==> src/rtl/cello_lut_pkg.sv <==
// Shared types and constants for the Cello truth-table evaluator.
package cello_lut_pkg;

  localparam logic [7:0] TT_0X61 = 8'h61;

  function automatic int unsigned tt_w(input int unsigned n_in);
    return 32'd1 << n_in;
  endfunction

  typedef enum logic [1:0] {
    StIdle,
    StLoading,
    StFull
  } cfg_state_e;

endpackage

==> src/rtl/cello_lut_stage.sv <==
// One valid/ready register slice carrying a single result bit.
module cello_lut_stage (
  input  logic i_clk,
  input  logic i_rst,
  input  logic i_load,
  input  logic i_valid,
  input  logic i_data,
  output logic o_valid,
  output logic o_data
);

  logic r_valid;
  logic r_data;

  // Data is only captured with a valid beat so a drained slot keeps its last value.
  always_ff @(posedge i_clk or posedge i_rst) begin
    if (i_rst) begin
      r_valid <= 1'b0;
      r_data  <= 1'b0;
    end else if (i_load) begin
      r_valid <= i_valid;
      if (i_valid) begin
        r_data <= i_data;
      end
    end
  end

  assign o_valid = r_valid;
  assign o_data  = r_data;

endmodule

==> src/rtl/cello_lut_seq.sv <==
// N-input truth-table function with serial reloadable table and a DELAY-deep
// valid/ready pipeline modelling gate-cascade propagation.
module cello_lut_seq
  import cello_lut_pkg::*;
#(
  parameter int unsigned               N_IN     = 3,
  parameter int unsigned               DELAY    = 2,
  parameter logic [tt_w(N_IN)-1:0]     TT_RESET = TT_0X61,
  parameter int unsigned               CNT_W    = 16
) (
  input  logic                  clk,
  input  logic                  rst,
  input  logic                  in_valid,
  output logic                  in_ready,
  input  logic [N_IN-1:0]       in_data,
  output logic                  out_valid,
  input  logic                  out_ready,
  output logic                  out_data,
  input  logic                  cfg_shift,
  input  logic                  cfg_bit,
  input  logic                  cfg_commit,
  output logic                  cfg_err,
  output logic [tt_w(N_IN)-1:0] active_tt,
  output logic [CNT_W-1:0]      done_cnt
);

  localparam int unsigned           TT_W   = tt_w(N_IN);
  localparam int unsigned           BC_W   = $clog2(TT_W + 1);
  localparam logic [BC_W-1:0]       TT_W_C = BC_W'(TT_W);

  cfg_state_e       r_state;
  cfg_state_e       w_state_d;
  logic [TT_W-1:0]  r_shadow;
  logic [TT_W-1:0]  w_shadow_d;
  logic [BC_W-1:0]  r_cnt;
  logic [BC_W-1:0]  w_cnt_d;
  logic [BC_W-1:0]  w_cnt_inc;
  logic [TT_W-1:0]  r_tt;
  logic [TT_W-1:0]  w_tt_d;
  logic             r_err;
  logic             w_err_d;
  logic [CNT_W-1:0] r_done;

  logic [DELAY:0]   w_chain_v;
  logic [DELAY:0]   w_chain_d;
  logic [DELAY-1:0] w_load;

  assign w_cnt_inc = r_cnt + BC_W'(1);

  // Config FSM: state register
  always_ff @(posedge clk or posedge rst) begin
    if (rst) begin
      r_state <= StIdle;
    end else begin
      r_state <= w_state_d;
    end
  end

  // Config FSM: next state; a commit always wins over a same-cycle shift
  always_comb begin
    w_state_d = r_state;
    if (cfg_commit) begin
      w_state_d = StIdle;
    end else if (cfg_shift) begin
      case (r_state)
        StIdle:    w_state_d = (TT_W_C == BC_W'(1)) ? StFull : StLoading;
        StLoading: w_state_d = (w_cnt_inc == TT_W_C) ? StFull : StLoading;
        StFull:    w_state_d = StFull;
        default:   w_state_d = StIdle;
      endcase
    end
  end

  // Config FSM: table datapath updates
  always_comb begin
    w_shadow_d = r_shadow;
    w_cnt_d    = r_cnt;
    w_tt_d     = r_tt;
    w_err_d    = r_err;
    if (cfg_commit) begin
      w_cnt_d = '0;
      if (r_state == StFull) begin
        w_tt_d  = r_shadow;
        w_err_d = 1'b0;
      end else begin
        w_err_d = 1'b1;
      end
    end else if (cfg_shift) begin
      w_shadow_d = {r_shadow[TT_W-2:0], cfg_bit};
      w_cnt_d    = (r_state == StFull) ? TT_W_C : w_cnt_inc;
    end
  end

  always_ff @(posedge clk or posedge rst) begin
    if (rst) begin
      r_shadow <= '0;
      r_cnt    <= '0;
      r_tt     <= TT_RESET;
      r_err    <= 1'b0;
    end else begin
      r_shadow <= w_shadow_d;
      r_cnt    <= w_cnt_d;
      r_tt     <= w_tt_d;
      r_err    <= w_err_d;
    end
  end

  always_ff @(posedge clk or posedge rst) begin
    if (rst) begin
      r_done <= '0;
    end else if (out_valid && out_ready) begin
      r_done <= r_done + CNT_W'(1);
    end
  end

  // Lookup at acceptance, so later commits cannot touch in-flight results.
  assign w_chain_v[0] = in_valid;
  assign w_chain_d[0] = r_tt[in_data];

  for (genvar k = 0; k < DELAY; k++) begin : g_stage
    localparam logic [DELAY-1:0] LowMask = DELAY'((64'd1 << k) - 64'd1);

    // Slot k can load unless it and every slot after it are full with the sink stalled.
    assign w_load[k] = out_ready | ~&(w_chain_v[DELAY:1] | LowMask);

    cello_lut_stage u_stage (
      .i_clk   (clk),
      .i_rst   (rst),
      .i_load  (w_load[k]),
      .i_valid (w_chain_v[k]),
      .i_data  (w_chain_d[k]),
      .o_valid (w_chain_v[k+1]),
      .o_data  (w_chain_d[k+1])
    );
  end

  assign in_ready  = w_load[0];
  assign out_valid = w_chain_v[DELAY];
  assign out_data  = w_chain_d[DELAY];
  assign cfg_err   = r_err;
  assign active_tt = r_tt;
  assign done_cnt  = r_done;

endmodule

==> config.mk <==
export PLATFORM = ihp-sg13g2
export DESIGN_NAME = cello_lut_seq
export DESIGN_NICKNAME = d
export VERILOG_FILES = /design/src/rtl/cello_lut_pkg.sv /design/src/rtl/cello_lut_stage.sv /design/src/rtl/cello_lut_seq.sv
export SDC_FILE = /design/constraint.sdc
export NUM_CORES = 1
export LEC_CHECK = 0
export BUFFER_PORTS_ARGS = -buffer_cell sg13g2_buf_2
export CAP_MARGIN = 20
export CORE_MARGIN = 20
export CORE_UTILIZATION = 55
export DETAILED_ROUTE_END_ITERATION = 16
export GPL_ROUTABILITY_DRIVEN = 0
export GPL_TIMING_DRIVEN = 0
export PLACE_DENSITY_LB_ADDON = 0.2
export SYNTH_ARGS = -nofsm -noshare
export SYNTH_HDL_FRONTEND = slang
export SYNTH_SLANG_ARGS = --single-unit
==> constraint.sdc <==
create_clock -name clk -period 2.95 [get_ports clk]
set_input_delay 0.4425 -clock clk [delete_from_list [all_inputs] [get_ports clk]]
set_output_delay 0.4425 -clock clk [all_outputs]
set_load 0.005 [all_outputs]
* After elaboration in Yosys (flattened, before gate mapping)
Cells that the tools add are included.
Cells by class: add/sub/neg operators 2, order comparisons 1, equal/unequal tests 3, multiplexer cells 10, bitwise logic cells 3, reduce and logical (&&, ||, !) cells 10
Operators with widths (number):
- $add 16x1->16 const B | 1
- $mux 4 | 3
- $reduce_and 2->1 | 5
- $mux 2 | 3
- $pmux 2 s3 | 1
- $add 4x1->4 const B | 1
- $eq 4x4->1 const B | 1
- $lt 3x4->1 const B | 1
- $bmux 1 s3 | 1
- $eq 2x1->1 const B | 1
- $eq 2x2->1 const B | 1
- $logic_not 1->1 | 2
- $logic_not 2->1 | 1
- $mux 1 | 2
- $or 1x1->1 | 2
- $reduce_bool 2->1 | 1
- $logic_and 1x1->1 | 1
- $not 1->1 | 1
Storage, ports and cells: register bits after elaboration 43, bits of input ports 10, output and inout port bits 28, word-level logic and storage cells 39

* Longest topological paths before layout
Gate-level depths: netlist (run 1).
depth in word-level cells 6, gate-level depth with buffers 5, depth with buffers taken out 4

* Hierarchy
A second synthesis (run 1) with hierarchy kept.
Second synthesis, totals: cells, all modules 153, area total of the unflattened synthesis 3354.8 um^2
By module, submodules not included:
- cello_lut_seq | times used 1, cells an instance 139, area an instance 3060.8 um^2
- cello_lut_stage | times used 2, cells an instance 7, area an instance 147.0 um^2

* Worst setup path after synthesis (run 1)
OpenSTA, ideal clock, no wires.
path type input-to-reg, start point input port out_ready, end point register r_done[11] (netlist: done_cnt[11]), library setup time 123 ps, arrival 1067 ps, data required time 2827 ps, path slack 1760 ps, stages 4, path buffers 0, cells stage by stage nand4_1 > nor3_1 > nand3_1 > xnor2_1
Between the ends: word-level cells in the longest chain between the ends 1
RTL lines:
- from (decl) | line cello_lut_seq.sv:17 | input logic out_ready,
- $logic_and 1x1->1 | line cello_lut_seq.sv:111 | end else if (out_valid && out_ready) begin
- to (signal assigned) | line cello_lut_seq.sv:112 | r_done <= r_done + CNT_W'(1);
- to (decl) | line cello_lut_seq.sv:42 | logic [CNT_W-1:0] r_done;
Every way passes these cells. A chain may end at the register's enable or synchronous reset.

* Final worst setup path (run 1)
start point register r_state[1], end point register r_tt[1] (netlist: active_tt[1])
Between the ends: word-level cells in the longest chain between the ends 2
RTL lines:
- from (decl) | line cello_lut_seq.sv:31 | cfg_state_e r_state;
- from (signal assigned) | line cello_lut_seq.sv:53 | r_state <= StIdle;
- from (signal assigned) | line cello_lut_seq.sv:55 | r_state <= w_state_d;
- $eq 2x2->1 | line cello_lut_seq.sv:82 | if (r_state == StFull) begin
- $reduce_and 2->1 (no line)
- to (signal assigned) | line cello_lut_seq.sv:103 | r_tt <= w_tt_d;
- to (decl) | line cello_lut_seq.sv:38 | logic [TT_W-1:0] r_tt;
Every way passes these cells.

==> flow_summary_export.csv, run 1 <==
group,metric,value,unit
outcome,status,"completed",
timing,rsz0062_at_grt,"no",
drt,wl_per_cell,26.2,microns
clock_network,clk_pin_slew,50,ps
drt,via_per_inst,5.95,
floorplan,start_util,57.3,%
setup_path,critPathLaunchType,"flop",
placement,place.port_buffers,35,
setup_path,crit_chain,"nor2b_1, nand2_1, buf_4, buf_1, mux2_1",
yosys,syn_avg_cell_area,22.3,sq um
clock_network,tritoncts,"built",
setup_path,crit_start,"r_state[1]",
hold_path,min_from,"active_tt[5]",
placement,dp_cells,198,
global_routing,grt_pass1_wl,8760,microns
drt,routedLengthmetal2,3240,microns
global_routing,grt_max_degree,9,
setup_path,crit_fanout,8,
drt,num_vias,1261,
yosys,yosys_warnings,1,
clock_network,clock_latency,220,ps
drt,wl_metal3,2200,microns
yosys,syn-cell-area,3390,sq um
power,design_power_total,1.34,mW
timing,fin_ws,1710,ps
drt,post-route-drc-count,0,
yosys,yosys.area.top_type,"dfrbpq_1",
clock_network,cts_resized,0,
cells_and_area,instances_no_fill,212,
timing,fmax,808,MHz
setup_path,endpoint_kind,"flop",
clock_network,clockBufferDepth,2,
drt,dr.first_iter.drc_count,86,
cells_and_area,final_net_count,219,
setup_path,max_stage_delay,240,ps
global_routing,antenna_found_initial,0,
yosys,synthTopCellsByCount,"dfrbpq_1, mux2_1, xnor2_1",
global_routing,grt_pass1_vias,1312,
drt,firstDrtPassIters,4,
placement,hpwl,4290,microns
setup_path,critical_path_required,3050,ps
setup_path,r2r_cells,5,
timing,skew,4.78,ps
timing,fin_crit,1240,ps
setup_path,crit_cells,5,
setup_path,slowest_stage,"nor2b_1",
floorplan,die_area,14000,sq um
setup_path,timing.rr.start,"r_state[1]",
clock_network,postCtsSetupBuffers,0,
yosys,synth.most_common_cell,"dfrbpq_1",
clock_network,htree_num_levels,3,
timing,fin_setup_tns,0,ps
setup_path,crit_type,"flop to flop",
floorplan,chipHeight,118,microns
clock_network,clock-sinks,43,
global_routing,grt-ovfl-total,0,
job,max_cap_viol_count,0,
floorplan,row_count,20,
setup_path,worstPathArrival,1340,ps
cells_and_area,antenna-diode-count,0,
cells_and_area,drive_above_1_share,22.2,%
timing,hold_viol_final,0,
yosys,synth_seq_area_share,62.2,%
floorplan,core,5910,sq um
timing,maxSlewViolCount,0,
floorplan,pin_count,38,
floorplan,taps,0,
cells_and_area,fillers,282,
clock_network,cts_made_buffers,9,
power,powerDensity,339,nW/um^2
timing,fin_crit_sh,42.0,%
clock_network,cts.hold.buffers_added,0,
floorplan,fp.dieW,118,microns
yosys,synth_seq_cells,43,
setup_path,cp_top_family,"simple AND/OR/NAND/NOR gates",
timing,tightest_slew,248,ps
hold_path,min_path_type,"flop to flop",
yosys,synthDistinctLibCells,26,
timing,drv_fanout,0,
timing,maxSlewHeadroom,90.1,%
yosys,ys_top_cells_by_area,"dfrbpq_1, mux2_1, xnor2_1",
placement,place_ws,1530,ps
drt,ant_nets,0,
yosys,synthCells,152,
clock_network,cts-root-buf,"buf_4",
hold_path,whs_path_depth,2,
cells_and_area,syn2layout_area_growth,16.4,%
drt,routed_wl,5550,microns
power,vdd_drop_max,0.00141,V
drt,metal4_length,117,microns
global_routing,grt_usage,5.84,%
yosys,synth_top_area_share,62.2,%
timing,finalSetupViolations,0,
yosys,dominantRegCellSynth,"dfrbpq_1",
power,p_leak,145,nW
yosys,syn_nets,162,
setup_path,critical_path_buf_inv_count,2,
report_power, final:
group	internal (mW)	switching, mW	total, mW
clock	0.117	0.127	0.244
sequential	0.909	0.0566	0.966
combinational	0.0777	0.0484	0.126
total	1.10	0.232	1.34
final timing paths:
check	to	slack, ps
max reg2reg	active_tt[1]	1710
min in group asynchronous	done_cnt[14]	590
min reg2reg	active_tt[5]	290
max in group asynchronous	r_shadow[1]	1760
min	active_tt[5]	290
max	active_tt[1]	1710
sequential cells by signal, summed over array words and instances, names as in the netlist:
signal / cells
active_tt: 8
cfg_err: 1
done_cnt: 16
g_stage.u_stage.o_data: 2
g_stage.u_stage.o_valid: 2
r_cnt: 4
r_shadow: 8
r_state: 2
cell type report:
cell class                      count  area [sq um]  share of cell area, %
Buffer                              4          38.1                  0.966
Clock buffer                        9           131                   3.31
Clock inverter                      5          27.2                  0.690
Inverter                            6          32.7                  0.828
Multi-Input combinational cell     99          1210                   30.7
Sequential cell                    43          2110                   53.4
Timing Repair Buffer               46           397                   10.1
metrics by stage:
| step | cell area (sq um) | hold slack (ps) | util (%) |
|---|---|---|---|
| finish | 3940 | 290 | 66.7 |
| floorplan | 3390 | 263 | - |
| detailed placement | 3780 | 280 | 64.0 |
| global placement | 3710 | 272 | 62.6 |
| CTS | 3940 | 292 | 66.7 |
| global route | 3940 | 307 | 66.7 |
placed cells by master (no fill, tap or decap), types with 5 or more instances in the layout:
master,instances
o21ai_1,7
nand3_1,8
buf_4,10
buf_2,36
xnor2_1,14
nand2_1,12
nand2b_1,5
dfrbpq_1,43
mux2_1,17
inv_1,11
buf_1,13
kinds of logic (layout without fill, tap and decap cells):
family                 after synthesis  in the layout  share of synthesized area [%]
AO/OA/AOI/OAI                       12             12                           3.43
buffers and inverters               10             70                           2.09
flip-flops                          43             43                           62.2
AND/OR/NAND/NOR                     52             52                           14.1
XOR/XNOR                            16             16                           6.86
multiplexers                        19             19                           11.4
worst reg2reg max path, stage by stage (launching register included):
cell	delay, ps
dfrbpq_1	210
nor2b_1	240
nand2_1	210
buf_4	130
buf_1	150
mux2_1	180
metal layers:
layer,global-route usage [%],part of all wire [%]
Metal4,0,2.1
Metal3,8.24,40
Metal5,0,0
Metal2,16.2,58
No activity file was read; power rests on OpenSTA's default activity.
==> run 2: changes to the inputs <==
--- a/config.mk
+++ b/config.mk
@@ -5,10 +5,11 @@
 export SDC_FILE = /design/constraint.sdc
 export NUM_CORES = 1
 export LEC_CHECK = 0
+export ABC_AREA = 1
 export BUFFER_PORTS_ARGS = -buffer_cell sg13g2_buf_2
 export CAP_MARGIN = 20
 export CORE_MARGIN = 20
-export CORE_UTILIZATION = 55
+export CORE_UTILIZATION = 49
 export DETAILED_ROUTE_END_ITERATION = 16
 export GPL_ROUTABILITY_DRIVEN = 0
 export GPL_TIMING_DRIVEN = 0
==> constraint.sdc (replaced) <==
create_clock -name clk -period 1.1 [get_ports clk]
set_input_delay 0.165 -clock clk [delete_from_list [all_inputs] [get_ports clk]]
set_output_delay 0.165 -clock clk [all_outputs]
set_load 0.005 [all_outputs]
==> run 2 against run 1 <==
Die area increased by 8.9%. Area after synthesis increased by 1.2%. Via count is 11% higher. Critical path type unchanged. Highest routed layer unchanged.
==> flow_summary_export.csv, run 2 <==
group,metric,value,unit
yosys,synth_seq_area_share,61.5,%
yosys,synth_top_area_share,61.5,%
yosys,synthTopCellsByCount,"dfrbpq_1, nand2_1, o21ai_1",
cells_and_area,largest_register_ffs,16,
yosys,yosys.area.top_type,"dfrbpq_1",
cells_and_area,fillers,366,
power,p_leak,177,nW
yosys,syn-cell-area,3430,sq um
yosys,dominantRegCellSynth,"dfrbpq_1",
global_routing,grt_pass1_wl,8910,microns
yosys,synth_seq_cells,43,
floorplan,chipHeight,124,microns
clock_network,tritoncts,"built",
setup_path,critical_path_required,1190,ps
timing,fmax,1040,MHz
cells_and_area,final_net_count,262,
yosys,synth_comb_area_leader,"simple AND/OR/NAND/NOR gates",
clock_network,clk_pin_slew,50,ps
global_routing,grt_usage,5.29,%
drt,dr.first_iter.drc_count,44,
yosys,synth_xor_area_share,5.08,%
clock_network,cts_made_buffers,9,
floorplan,row_count,21,
placement,hpwl,4120,microns
hold_path,min_from,"out_ready",
timing,fin_setup_tns,0,ps
timing,hold_viol_final,0,
timing,maxSlewHeadroom,91.0,%
global_routing,grt_max_degree,9,
yosys,synthSimpleGateAreaFrac,19.0,%
hold_path,min_path_type,"primary input to flop",
drt,wl_per_cell,21.2,microns
yosys,synth.most_common_cell,"dfrbpq_1",
timing,fin_crit_sh,87.6,%
yosys,synthCells,194,
yosys,synthDistinctLibCells,23,
drt,post-route-drc-count,0,
timing,drv_fanout,0,
timing,hold_slack,124,ps
timing,finalSetupViolations,0,
placement,place.port_buffers,37,
timing,fin_crit,964,ps
timing,rsz0062_at_grt,"no",
timing,maxSlewViolCount,0,
drt,via_per_inst,5.48,
global_routing,antenna_found_initial,0,
setup_path,r2r_slack,140,ps
job,max_cap_viol_count,0,
floorplan,start_util,52.0,%
drt,firstDrtPassIters,4,
yosys,yosys_warnings,1,
global_routing,grt-ovfl-total,0,
floorplan,die_area,15300,sq um
power,powerDensity,914,nW/um^2
outcome,status,"completed",
drt,ant_nets,0,
clock_network,clock_latency,230,ps
floorplan,fp.dieW,124,microns
clock_network,cts.hold.buffers_added,0,
yosys,syn_nets,204,
clock_network,htree_num_levels,3,
setup_path,r2r_cells,5,
hold_path,whs_path_depth,2,
cells_and_area,final_cell_mix,"dfrbpq_1, buf_2, nand2_1",
cells_and_area,syn2layout_area_growth,16.9,%
drt,num_vias,1398,
setup_path,timing.rr.start,"r_state[1]",
yosys,muxShareOfSynthArea,1.06,%
hold_path,min_to,"g_stage[1].u_stage.o_valid",
setup_path,crit_type,"flop to flop",
global_routing,grt_pass1_vias,1468,
cells_and_area,final_common_cell,"dfrbpq_1",
drt,routed_wl,5400,microns
setup_path,r2r_end,"active_tt[2]",
clock_network,clockBufferDepth,2,
yosys,syn_avg_cell_area,17.7,sq um
floorplan,pin_count,38,
setup_path,worstPathArrival,1060,ps
floorplan,taps,0,
setup_path,critPathLaunchType,"flop",
yosys,synth_compound_gate_area_share,9.37,%
setup_path,crit_fanout,8,
clock_network,clock-sinks,43,
clock_network,cts-root-buf,"buf_4",
yosys,ys_top_cells_by_area,"dfrbpq_1, nand2_1, o21ai_1",
power,vdd_drop_max,0.00706,V
timing,skew,3.10,ps
cells_and_area,drive_above_1_share,23.5,%
timing,tightest_slew,225,ps
floorplan,core,6590,sq um
cells_and_area,antenna-diode-count,0,
setup_path,endpoint_kind,"flop",
run 2: per-stage QoR:
| stage | power (mW) | utilization [%] | instance area (sq um) | worst slack, ps | instances |
|---|---|---|---|---|---|
| 3_3_place_gp | 3.02 | 57.1 | 3760 | 105 | 231 |
| 3_5_place_dp | 3.04 | 58.1 | 3830 | 6.22 | 240 |
| 4_1_cts | 3.69 | 60.6 | 3990 | 70.5 | 254 |
| 2_1_floorplan | 2.83 | - | 3430 | 241 | 194 |
| 5_1_grt | 3.83 | 60.8 | 4010 | 30.3 | 255 |
| 6_report | 3.66 | 60.8 | 4010 | 136 | 255 |
run 2: routing by layer:
metal	track usage, %	vias to the layer above	wire [microns]
Metal2	13.7	618	3040
Metal5	0	-	0
Metal1	-	774	-
Metal3	8.13	6	2340
Metal4	0	0	23
run 2: layout make-up:
| class | count | area, sq um | share of cell area [%] |
|---|---|---|---|
| buffer | 2 | 16.3 | 0.408 |
| clock buffer | 9 | 131 | 3.26 |
| clock inverter | 5 | 27.2 | 0.679 |
| inverter | 22 | 123 | 3.08 |
| multi-input combinational | 127 | 1190 | 29.8 |
| sequential | 43 | 2110 | 52.6 |
| timing repair buffer | 47 | 408 | 10.2 |
run 2: worst max-delay path by stage:
stage	depth (start not counted)	from	slack [ps]	to
finish	5	r_state[1]	140	active_tt[2]
detailed placement	5	r_state[1]	6	active_tt[2]
floorplan	6	done_cnt[5]	240	done_cnt[14]
global placement	7	out_ready	100	done_cnt[9]
global route	6	done_cnt[5]	30	done_cnt[14]
CTS	5	r_state[1]	70	active_tt[2]
run 2: timing repair:
action / in CTS / in global routing
setup buffers: 0 / 1
pin swaps: 0 / 1
gates resized for setup: 1 / 1
gates cloned: 0 / 0
setup endpoints to repair: 2 / 7
run 2: worst max-delay path, stage by stage, from the launching register on:
cell	delay (ps)
dfrbpq_1	220
nor2b_2	180
nand2_2	90
buf_2	90
buf_1	140
o21ai_1	110
run 2: cells by family (layout without fill, tap and decap cells):
kind of cell | Yosys count | in the layout
mux | 2 | 2
compound gates | 35 | 35
buf+inv | 24 | 85
xor+xnor | 12 | 12
flops | 43 | 43
simple gates | 78 | 78
run 2: report_power, final:
group	internal, mW	switching [mW]	total, mW
logic	0.225	0.204	0.429
registers	2.45	0.125	2.57
clock network	0.314	0.344	0.658
